### src/rtl/waveform_capture_scheduler_pkg.sv
// Shared types and width helpers for the waveform capture scheduler.
package capture_pkg;

  typedef enum logic [1:0] {
    IDLE = 2'd0,
    WAIT = 2'd1,
    SEND = 2'd2,
    DONE = 2'd3
  } state_t;

  localparam int OVR_W = 16;

  // Column index width; a single-column build still gets a 1-bit index.
  function automatic int col_width(input int columns);
    return (columns > 1) ? $clog2(columns) : 1;
  endfunction

  // Row counter must be able to hold ROWS itself.
  function automatic int row_width(input int rows);
    return $clog2(rows + 1);
  endfunction

  function automatic int div_width(input int clk_div);
    return (clk_div > 1) ? $clog2(clk_div) : 1;
  endfunction

endpackage

### src/rtl/waveform_capture_scheduler_if.sv
// Word stream from the scheduler to the logging sink (valid/ready).
interface waveform_capture_scheduler_if #(
  parameter int BITS    = 16,
  parameter int COLUMNS = 2
);
  localparam int COL_W = capture_pkg::col_width(COLUMNS);

  logic [BITS-1:0]  out_data;
  logic [COL_W-1:0] out_col;
  logic             out_last;
  logic             out_valid;
  logic             out_ready;

  modport master (output out_data, out_col, out_last, out_valid, input out_ready);
  modport slave  (input out_data, out_col, out_last, out_valid, output out_ready);
endinterface

### src/rtl/waveform_capture_scheduler_strobe.sv
// Sample-rate divider: one-cycle strobe every CLK_DIV system clocks.
module sample_strobe_gen #(
  parameter int CLK_DIV = 1000
) (
  input  logic clk,
  input  logic rst,
  input  logic clear,
  input  logic enable,
  output logic strobe
);
  localparam int DIV_W = capture_pkg::div_width(CLK_DIV);
  localparam logic [DIV_W-1:0] LAST = DIV_W'(CLK_DIV - 1);

  logic [DIV_W-1:0] cnt;

  // Free-running wrap counter, held when disabled, zeroed on clear.
  always_ff @(posedge clk or posedge rst) begin
    if (rst)               cnt <= '0;
    else if (clear)        cnt <= '0;
    else if (enable)       cnt <= (cnt == LAST) ? '0 : cnt + DIV_W'(1);
  end

  assign strobe = (cnt == LAST);
endmodule

### src/rtl/waveform_capture_scheduler.sv
// Capture scheduler: latches a row of channel words per sample strobe and
// serializes it to the sink; counts delivered rows and rows lost to backpressure.
module waveform_capture_scheduler
  import capture_pkg::*;
#(
  parameter int CLK_DIV = 1000,
  parameter int BITS    = 16,
  parameter int COLUMNS = 2,
  parameter int ROWS    = 64000
) (
  input  logic                          clk,
  input  logic                          rst,
  input  logic                          start,
  input  logic                          abort,
  input  logic [BITS*COLUMNS-1:0]       data,
  waveform_capture_scheduler_if.master  sink,
  output logic                          busy,
  output logic                          done,
  output logic [row_width(ROWS)-1:0]    row_count,
  output logic [OVR_W-1:0]              overrun_count
);
  localparam int COL_W = col_width(COLUMNS);
  localparam int ROW_W = row_width(ROWS);
  localparam logic [COL_W-1:0] LAST_COL = COL_W'(COLUMNS - 1);
  localparam logic [ROW_W-1:0] LAST_ROW = ROW_W'(ROWS - 1);

  state_t state, state_nxt;
  logic [COLUMNS-1:0][BITS-1:0] row_reg;
  logic [COL_W-1:0] col;
  logic strobe, div_en;
  logic handshake, final_hs;
  logic load_row, inc_col, inc_row, inc_ovr, clr_cnts;

  assign div_en    = (state == WAIT) || (state == SEND);
  assign handshake = (state == SEND) && sink.out_ready;
  assign final_hs  = handshake && (col == LAST_COL);

  sample_strobe_gen #(.CLK_DIV(CLK_DIV)) u_strobe (
    .clk    (clk),
    .rst    (rst),
    .clear  (clr_cnts),
    .enable (div_en),
    .strobe (strobe)
  );

  // State register.
  always_ff @(posedge clk or posedge rst) begin
    if (rst) state <= IDLE;
    else     state <= state_nxt;
  end

  // Next state and datapath controls; abort outranks start and handshakes.
  always_comb begin
    state_nxt = state;
    load_row  = 1'b0;
    inc_col   = 1'b0;
    inc_row   = 1'b0;
    inc_ovr   = 1'b0;
    clr_cnts  = 1'b0;
    case (state)
      IDLE, DONE: begin
        if (abort) state_nxt = IDLE;
        else if (start) begin
          state_nxt = WAIT;
          clr_cnts  = 1'b1;
        end
      end
      WAIT: begin
        if (abort) state_nxt = IDLE;
        else if (strobe) begin
          load_row  = 1'b1;
          state_nxt = SEND;
        end
      end
      SEND: begin
        if (abort) state_nxt = IDLE;
        else begin
          if (handshake && !final_hs) inc_col = 1'b1;
          if (final_hs) begin
            inc_row = 1'b1;
            // A strobe on the closing beat of the final row is dropped, not an overrun.
            if (row_count == LAST_ROW) state_nxt = DONE;
            else if (strobe)           load_row  = 1'b1;
            else                       state_nxt = WAIT;
          end else if (strobe) begin
            inc_ovr = 1'b1;
          end
        end
      end
      default: state_nxt = IDLE;
    endcase
  end

  // Row buffer, column pointer and run counters.
  always_ff @(posedge clk or posedge rst) begin
    if (rst) begin
      row_reg       <= '0;
      col           <= '0;
      row_count     <= '0;
      overrun_count <= '0;
    end else begin
      if (clr_cnts) begin
        col           <= '0;
        row_count     <= '0;
        overrun_count <= '0;
      end
      if (load_row) begin
        row_reg <= data;
        col     <= '0;
      end else if (inc_col) begin
        col <= col + COL_W'(1);
      end
      if (inc_row) row_count <= row_count + ROW_W'(1);
      if (inc_ovr && (overrun_count != '1)) overrun_count <= overrun_count + OVR_W'(1);
    end
  end

  assign busy           = (state == WAIT) || (state == SEND);
  assign done           = (state == DONE);
  assign sink.out_valid = (state == SEND);
  assign sink.out_data  = (state == SEND) ? row_reg[col] : '0;
  assign sink.out_col   = (state == SEND) ? col : '0;
  assign sink.out_last  = (state == SEND) && (col == LAST_COL);
endmodule

### src/flat_wrapper.sv
// flat-port wrapper written by rule: the top's interface ports become plain ports
module waveform_capture_scheduler_flat import capture_pkg::*;
#(
  parameter int CLK_DIV = 1000,
  parameter int BITS    = 16,
  parameter int COLUMNS = 2,
  parameter int ROWS    = 64000
)
  (clk, rst, start, abort, data, busy, done, row_count, overrun_count, sink_out_data, sink_out_col, sink_out_last, sink_out_valid, sink_out_ready);
  waveform_capture_scheduler_if #(.BITS(BITS), .COLUMNS(COLUMNS)) sink_i ();
  input  logic clk;
  input  logic rst;
  input  logic start;
  input  logic abort;
  input  logic [BITS*COLUMNS-1:0] data;
  output logic busy;
  output logic done;
  output logic [row_width(ROWS)-1:0] row_count;
  output logic [OVR_W-1:0] overrun_count;
  output wire logic [$bits(sink_i.out_data)-1:0] sink_out_data;
  output wire logic [$bits(sink_i.out_col)-1:0] sink_out_col;
  output wire logic [$bits(sink_i.out_last)-1:0] sink_out_last;
  output wire logic [$bits(sink_i.out_valid)-1:0] sink_out_valid;
  input wire logic [$bits(sink_i.out_ready)-1:0] sink_out_ready;
  assign sink_out_data = sink_i.out_data;
  assign sink_out_col = sink_i.out_col;
  assign sink_out_last = sink_i.out_last;
  assign sink_out_valid = sink_i.out_valid;
  assign sink_i.out_ready = sink_out_ready;
  waveform_capture_scheduler #(.CLK_DIV(CLK_DIV), .BITS(BITS), .COLUMNS(COLUMNS), .ROWS(ROWS)) u_core (.clk(clk), .rst(rst), .start(start), .abort(abort), .data(data), .sink(sink_i), .busy(busy), .done(done), .row_count(row_count), .overrun_count(overrun_count));
endmodule
### config.mk
export PLATFORM = asap7
export DESIGN_NAME = waveform_capture_scheduler_flat
export DESIGN_NICKNAME = d
export VERILOG_FILES = /design/src/rtl/waveform_capture_scheduler_pkg.sv /design/src/rtl/waveform_capture_scheduler_if.sv /design/src/rtl/waveform_capture_scheduler_strobe.sv /design/src/rtl/waveform_capture_scheduler.sv /design/src/flat_wrapper.sv
export SDC_FILE = /design/constraint.sdc
export NUM_CORES = 1
export LEC_CHECK = 0
export ABC_AREA = 1
export BUFFER_PORTS_ARGS = -buffer_cell BUFx3_ASAP7_75t_R
export CORE_ASPECT_RATIO = 2
export CORE_MARGIN = 1
export CORE_UTILIZATION = 40
export CORNER = BC
export CTS_CLUSTER_DIAMETER = 50
export DETAILED_ROUTE_END_ITERATION = 10
export MAX_ROUTING_LAYER = M5
export SETUP_SLACK_MARGIN = 2.0
export SLEW_MARGIN = 0
export SYNTH_ARGS = -nofsm -noshare
export SYNTH_HDL_FRONTEND = slang
export SYNTH_SLANG_ARGS = --single-unit
export TNS_END_PERCENT = 1
### constraint.sdc
# times in ps, capacitances in fF
create_clock -name clk -period 450 [get_ports clk]
set_clock_uncertainty 20 [all_clocks]
set_input_delay 45 -clock clk [delete_from_list [all_inputs] [get_ports clk]]
set_output_delay 45 -clock clk [all_outputs]
set_load 1 [all_outputs]
Yosys cells after proc, flatten, opt, wreduce, memory -nomap -nowiden --
Cells that the tools add are included.
Storage, ports and cells: register bits 77, logic and storage cells 76
Operators by class: mux-type cells 40, magnitude comparators 1, reductions and logical operators 14, add/subtract/negate cells 4, eq/ne operators 10
Operator list (count):
- 16-bit two-way mux | 6
- 16-bit by 1-bit adder with 16-bit output, second input constant | 2
- 10-bit two-way mux | 3
- 1-bit two-way mux | 21
- 16-bit == test, second input constant | 1
- 2-bit two-way mux | 8
- 16-bit != test, second input constant | 1
- 10-bit by 1-bit adder with 10-bit output, second input constant | 1
- 10-bit == test, second input constant | 1
- 3-bit by 2-bit != test with 1-bit output, second input constant | 2
- 2-bit one-hot mux with 3 select lines | 1
- 2-bit nonzero test | 3
- 1-bit logical AND | 5
- 2-bit == test, second input constant | 2
- 4-bit != test, second input constant | 1
- 4-bit AND reduction | 1
- 3-bit != test, second input constant | 1
- 3-bit nonzero test | 1
- 2-bit by 1-bit == test with 1-bit output, second input constant | 1
- 2-bit zero test | 1
- 1-bit by 2-bit < comparator with 1-bit output, second input constant | 1
- 1-bit one-hot mux with 2 select lines | 1
- 2-bit OR reduction | 1
- 1-bit adder, second input constant | 1
- other kinds (2) | 2

Depth between registers and ports, before layout --
Gate-level depths: netlist (run 1).
depth in word-level cells 10, depth in mapped cells 10, mapped depth without buffers 9

Hierarchy --
Synthesis (run 1) repeated with hierarchy kept, for this count alone.
Unflattened totals: cells, all modules 581, area, all modules 79.140 µm²
By module, submodules not included:
- waveform_capture_scheduler | sequential area each 25.398 µm², times used 1, area each 69.007 µm², cells each 508
- sample_strobe_gen | sequential area each 3.791 µm², times used 1, area each 10.133 µm², cells each 73

Worst setup path after synthesis (run 1) --
No wires, ideal clock.
path type reg2reg, start register u_core.state[0], end register u_core.u_strobe.cnt[6], cell stages (with the launch flop) 10, data arrival time 202.3 ps, library setup time 14.7 ps, path buffers 0, slack 213.1 ps, cell sequence DFFASRHQNx1 -> INVx3 -> NOR2x2 -> NOR2x2 -> INVx4 -> NOR2x1 -> INVx2 -> NAND2x1 -> XOR2x2 -> AND2x2
Between the ends: elaborated cells on any way between the ends 9, those cells by class 3 x eq/ne; 2 x mux; 4 x reduce/logical
RTL lines:
- start, declared | line waveform_capture_scheduler.sv:27 | state_t state, state_nxt;
- start signal, assigned | line waveform_capture_scheduler.sv:49 | else state <= state_nxt;
- 2-bit by 1-bit == test with 1-bit output or 2-bit == test (tied branches)
- 1-bit logical OR *
- net busy | line flat_wrapper.sv:16 | output logic busy;
- 2-bit nonzero test (no source line) *
- end signal, assigned | line waveform_capture_scheduler_strobe.sv:20 | else if (enable) cnt <= (cnt == LAST) ? '0 : cnt + DIV_W'(1);
- end, declared | line waveform_capture_scheduler_strobe.sv:14 | logic [DIV_W-1:0] cnt;
Mark *: on every way through the listed nets, which the timed path passes. The rest lies on a longest branch. A chain may end at the register's enable or synchronous reset.

Worst setup path after layout (run 1) --
start register u_core.state[0], end register u_core.overrun_count[13]
Between the ends: cells in the longest elaborated chain, start to end 8, elaborated cells on any way between the ends 13, those cells by class 2 x eq/ne; 5 x mux; 6 x reduce/logical
Ends and longest elaborated chain:
- 2-bit == test | line waveform_capture_scheduler.sv:35, waveform_capture_scheduler.sv:60
- 1-bit logical AND | line waveform_capture_scheduler.sv:35 | assign handshake = (state == SEND) && sink.out_ready;
- 1-bit logical AND | line waveform_capture_scheduler.sv:36 | assign final_hs = handshake && (col == LAST_COL);
- 1-bit two-way mux | line waveform_capture_scheduler.sv:79 | if (final_hs) begin
- 1-bit two-way mux | line waveform_capture_scheduler.sv:76 | if (abort) state_nxt = IDLE;
- 1-bit two-way mux | line waveform_capture_scheduler.sv:60 | case (state)
- 1-bit logical AND | line waveform_capture_scheduler.sv:114 | if (inc_ovr && (overrun_count != '1)) overrun_count <= overrun_count + OVR_W'(1);
- 16-bit two-way mux or 2-bit nonzero test (tied branches)
- end signal, assigned | line waveform_capture_scheduler.sv:114
- end, declared | line waveform_capture_scheduler.sv:20 | output logic [OVR_W-1:0] overrun_count
Parallel ways exist; a longest one is shown, timed or not.

==> results of run 1 <==
[cell usage after synthesis, types with 8 or more instances]
cell         count  area [µm²]
AND2x2           8       0.700
AND3x1          15        1.31
AO21x1          18        1.57
AOI21x1         37        4.32
BUFx2           13       0.948
DFFASRHQNx1     77        29.2
INVx1           83        3.63
NAND2x1         40        3.50
NOR2x1          54        4.72
NOR2x2          39        5.69
NOR3x2          30        8.75
OA21x2          35        3.57
OAI21x1          9        1.05
OAI22x1         12        1.75
XOR2x2          15        2.41
[kinds of logic (layout without fill, tap and decap cells)]
group / Yosys count / in the layout
other: 1 / 77
XOR/XNOR: 16 / 16
flip-flops: 77 / 77
AO/OA/AOI/OAI: 125 / 125
AND/OR/NAND/NOR: 211 / 211
buffers and inverters: 119 / 270
[through the flow]
step	setup WS, ps	power [W]	util
finish	137	0.000679	0.506
global route	125	0.000705	0.506
CTS	134	0.000683	0.505
detailed placement	138	0.000480	0.474
global placement	116	0.000473	0.473
floorplan	213	0.000443	-
[layout make-up]
cell class              count  share of cell area
clock buffers              13              0.0171
clock inverters             2             0.00158
inverters                  94              0.0431
multi-input cells         352               0.443
flip-flops and latches     77               0.287
well taps                 148              0.0425
tie cells                  77              0.0332
repair buffers            161               0.132
[cell usage in the layout (no fill, tap or decap), types with 2 or more instances in the layout]
cell,n
AND3x1,15
OR2x2,2
INVx1,82
INVx3,3
BUFx4,9
AO22x1,7
BUFx3,97
NAND2x1,40
NOR2x2,39
AOI21x1,37
NOR3x2,30
BUFx12,2
NAND2x2,6
XOR2x2,15
BUFx8,2
OAI22x1,12
OA21x2,35
AOI22x1,5
TIEHIx1,77
OAI21x1,9
NOR3x1,5
AND2x2,8
BUFx2,62
INVx2,8
OR4x1,3
INVx4,3
NAND3x1,7
NOR2x1,54
AO21x1,18
DFFASRHQNx1,77
[worst max-delay path, stage by stage (launching register included)]
cell and delay [ps]:
DFFASRHQNx1 61, INVx3 14, NOR2x2 30, NOR2x2 33, AND2x4 27, INVx3 16
OAI21x1 53, INVx2 20, NAND2x1 10, NAND2x1 10
[report_power, final]
group          leakage, nW  switching [W]  internal (W)
logic                 41.7       0.000196      0.000109
registers             7.70      0.0000175      0.000164
clock network         1.56      0.0000931     0.0000998
[how the worst min path moves through the flow]
| stage | to | slack, ps | depth (start not counted) | from |
|---|---|---|---|---|
| after global routing | u_core.row_reg[5] | 0.2 | 4 | data[5] |
| after CTS | u_core.row_reg[3] | 0.07 | 4 | data[3] |
| after detailed placement | u_core.overrun_count[3] | 21 | 1 | u_core.overrun_count[3] |
| final | u_core.row_reg[5] | 2 | 4 | data[5] |
| after floorplan | u_core.overrun_count[3] | 19 | 1 | u_core.overrun_count[3] |
| after global placement | u_core.overrun_count[5] | 20 | 1 | u_core.overrun_count[5] |
[routing by layer]
layer  track usage  vias up  wire length [µm]
M4          0.0254       47                96
M2           0.149     3020               567
M7               -        -                 0
M6               -        0                 0
M1               -     2089                 -
M3           0.179      199               929
M5          0.0255        0                59
[repair_timing]
item | in CTS | in global routing
hold endpoints to repair | 33 | 3
resized for setup | 0 | 0
hold buffers | 59 | 3
==> impl_metrics.csv, run 1 <==
group,metric,value,unit
status,status,"finished clean",
route,wirelength,1650,µm
power_and_ir_drop,power_density,6690,nW/µm²
clocking,cts_max_level,3,
sta,setup_violations,0,
sta,hold_viol,0,
synthesis,syn_avg_cell_area,0.148,µm²
sta,worst_pin_slew,265,ps
die,die-area,268,µm²
hold_path,hold_class,"input port to flop",
route,drc,0,
final_layout,num-fill-cells,1084,
global_route,grt_pass1_vias,5503,
final_layout,diodes,0,
critical_path,rr_startpoint,"u_core.state[0]",
sta,finalCriticalPeriod,313,ps
synthesis,yosysWarnings,1,
synthesis,synth_xor_area_frac,0.0315,
critical_path,critPathLaunch,"u_core.state[0]",
final_layout,multi_input_area,45.0,µm²
place,place_hpwl,1250,µm
power_and_ir_drop,ir_worst_vdd,2.04,mV
critical_path,critPathLaunchType,"flop",
synthesis,synth-simple-area-share,0.346,
final_layout,drive_gt1_frac,0.420,
synthesis,synthAdderAreaFrac,0,
power_and_ir_drop,leakagePower,50.9,nW
clocking,cts.root.buffer_cell,"BUFx4",
route,viasPerCell,5.80,
critical_path,endpoint,"u_core.overrun_count[13]",
sta,finalSetupTns,0,ps
synthesis,synthDistinctLibCells,34,
synthesis,syn_inst,549,
place,dpl-instance-area,95.1,µm²
flow_run,cap_viol_max_count,0,
clocking,clock_sinks,77,
die,die_w,12.1,µm
clocking,cts_tree,"done",
clocking,insertion_delay,50,ps
critical_path,cp.arrival,328,ps
critical_path,cp-end-kind,"flop",
sta,finalMaxSlewViolations,0,
synthesis,synth_compound_area_frac,0.174,
sta,maxSlewHeadroom,0.172,
route,wl_per_cell,1.79,µm
sta,fin_crit_sh,0.696,
synthesis,synth_comb_area_leader,"simple AND/OR/NAND/NOR gates",
clocking,cts_inserted_buffers,9,
critical_path,criticalPathCategory,"flop to flop",
place,io_buffers,89,
critical_path,crit_required,465,ps
die,die_h,22.2,µm
synthesis,ys_ff_latch,77,
route,via_count,5355,
global_route,grt_pass1_wl,2680,µm
clocking,clkTransAtPathRegs,19,ps
route,first_pass_iters,3,
route,drtAntennaViolNets,0,
sta,clock.fmax,3.19,GHz
die,ios,90,
place,post-place-cells,847,
die,initial_core_util,0.406,
sta,hold_ws,2.13,ps
final_layout,seq_area,29.2,µm²
final_layout,fin_cells,924,
synthesis,yosysSeqAreaShare,0.358,
global_route,grt_usage,0.102,
synthesis,async_flop_share,1.00,
critical_path,r2r_setup_slack,137,ps
critical_path,rr_worst_depth,9,
die,num_rows,74,
final_layout,largest_reg_flops,32,
clocking,clock_path_buffers,2,
final_layout,final_design_area_no_fill,102,µm²
die,core_area,201,µm²
synthesis,syn_area,81.5,µm²
global_route,grt_max_degree,78,
sta,rsz0062_at_grt,"false",
synthesis,ys.flop_type,"DFFASRHQNx1",
global_route,gr-total-overflow,0,
place,gp_congestion,0.584,
clocking,cts_setup_buffers,0,
final_layout,fin_nets,809,
route,drt_iter0_drc,72,
critical_path,crit_fanout,21,
final_layout,syn2layout_area_growth,24.6,%
critical_path,r2r_end,"u_core.overrun_count[13]",
No activity file was read; power rests on OpenSTA's default activity.
==> run 2: changes to the inputs <==
==> constraint.sdc (replaced) <==
# times in ps, capacitances in fF
create_clock -name clk -period 280 [get_ports clk]
set_clock_uncertainty 20 [all_clocks]
set_input_delay 28 -clock clk [delete_from_list [all_inputs] [get_ports clk]]
set_output_delay 28 -clock clk [all_outputs]
set_load 1 [all_outputs]
==> run 2 against run 1 <==
  * Non-clock buffer count increased by 58
  * Count of clock-buffer cells in the layout increased by 2
  * Sequential share of layout area decreased by 1.3 points
  * Final area increased by 4.8%
  * Hold slack improved by 1.2 ps
  * Clock power increased by 55%
  * Total power increased by 65%
  * Die area unchanged
  * Via count increased by 5.4%
  * Global-route usage increased by 0.23 points
  * Setup slack got worse by 120 ps
  * Critical path type unchanged
  * Largest power group unchanged
==> impl_metrics.csv, run 2 (synthesis results as in run 1) <==
group,metric,value,unit
route,wl_per_cell,1.71,µm
place,dp_slack,22.1,ps
clocking,clock_path_buffers,2,
power_and_ir_drop,ir_worst_vdd,3.70,mV
route,wl_m4,100,µm
final_layout,largest_reg_flops,32,
power_and_ir_drop,power_density,10500,nW/µm²
route,drt_iter0_drc,59,
final_layout,num-fill-cells,1067,
critical_path,crit_required,296,ps
critical_path,cp.arrival,283,ps
place,gp_congestion,0.574,
sta,finalMaxSlewViolations,0,
sta,hold_viol,0,
global_route,grt_max_degree,54,
route,viasPerCell,5.75,
die,die_h,22.2,µm
global_route,grt_pass1_vias,5703,
die,core_area,201,µm²
sta,setup_violations,0,
global_route,gr-total-overflow,0,
clocking,cts.root.buffer_cell,"BUFx4",
die,die_w,12.1,µm
sta,clock.fmax,3.74,GHz
final_layout,final_design_area_no_fill,106,µm²
die,die-area,268,µm²
place,dpl-instance-area,96.3,µm²
global_route,grt_pass1_wl,2740,µm
route,first_pass_iters,4,
sta,worst_slack,12.4,ps
final_layout,syn2layout_area_growth,30.6,%
route,drtAntennaViolNets,0,
clocking,cts_tree,"done",
die,num_rows,74,
status,status,"finished clean",
clocking,clock_sinks,77,
global_route,grt_usage,0.105,
critical_path,crit_fanout,11,
clocking,cts_inserted_buffers,9,
sta,worst_pin_slew,81.8,ps
hold_path,hold_class,"input port to asynchronous set/reset pin",
clocking,insertion_delay,49,ps
final_layout,fin_nets,867,
sta,fin_crit_sh,0.956,
clocking,clkTransAtPathRegs,17,ps
route,via_count,5643,
final_layout,drive_gt1_frac,0.460,
route,wirelength,1680,µm
route,m3_length,963,µm
clocking,cts_max_level,3,
route,wl_m2,559,µm
die,ios,90,
final_layout,final_cell_mix,"BUFx2, BUFx3, INVx1",
final_layout,seq_area,29.2,µm²
flow_run,cap_viol_max_count,0,
critical_path,critPathLaunchType,"flop",
critical_path,cp-end-kind,"flop",
place,place_hpwl,1260,µm
place,io_buffers,89,
die,initial_core_util,0.406,
sta,maxSlewHeadroom,0.744,
route,drc,0,
sta,finalCriticalPeriod,268,ps
sta,rsz0062_at_grt,"false",
sta,hold_ws,3.37,ps
sta,finalSetupTns,0,ps
final_layout,multi_input_area,45.0,µm²
final_layout,layout_commonest_cell,"BUFx2",
critical_path,criticalPathCategory,"flop to flop",
power_and_ir_drop,leakagePower,56.3,nW
final_layout,diodes,0,
[run 2: changes by cell type in the layout (fill, tap and decap cells not counted), sizes merged]
cell and change:
BUF +60, INV -2
[run 2: metrics by stage]
step                total power (W)  std cells  utilization
finish                      0.00112        982        0.530
global route                0.00116        982        0.530
CTS                         0.00111        977        0.527
detailed placement         0.000791        857        0.480
global placement           0.000789        857        0.480
floorplan                  0.000712        625            -
[run 2: where the power goes]
group	switching, W	internal, W
combinational	0.000328	0.000202
clock	0.000142	0.000157
sequential	0.0000271	0.000263
total	0.000497	0.000623
[run 2: worst paths after layout]
| path | start | endpoint | slack [ps] | depth (start not counted) |
|---|---|---|---|---|
| setup / recovery | u_core.u_strobe.cnt[0] | u_core.row_reg[13] | 12 | 10 |
| hold / removal | rst | u_core.u_strobe.cnt[2] | 3 | 5 |
| setup reg to reg | u_core.u_strobe.cnt[0] | u_core.row_reg[13] | 12 | 10 |
| hold reg to reg | u_core.overrun_count[3] | u_core.overrun_count[3] | 21 | 1 |
| max in group asynchronous | rst | u_core.row_reg[7] | 180 | 6 |
| min in group clk | start | u_core.col | 4 | 6 |
[run 2: area by class of cell]
type                    count  area share
repair buffers            219       0.173
tie cells                  77      0.0316
flip-flops and latches     77       0.274
well taps                 148      0.0405
inverters                  94      0.0412
multi-input cells         352       0.423
clock buffers              15      0.0171
[run 2: critical path, cell delays in order, from the launching register on]
cell and delay (ps):
DFFASRHQNx1 53, NOR2x2 21, NAND2x2 17, NOR2x1 16, NAND2x2 15, NOR2x2 14, INVx5 23, BUFx6f 25
NOR3x2 15, BUFx2 18, NOR2x2 6
[run 2: per-layer routing]
metal / track usage / part of all wire
M7: - / 0
M3: 0.187 / 0.57
M5: 0.0245 / 0.035
M2: 0.153 / 0.33
M4: 0.0218 / 0.059
M6: - / 0
[run 2: what timing repair did]
action                                  in CTS  in global routing
hold buffers                               105                  0
resized for setup                            0                  3
hold endpoints to repair                    58                  0
setup buffers                                0                  5
endpoints found under the setup margin       0                 23
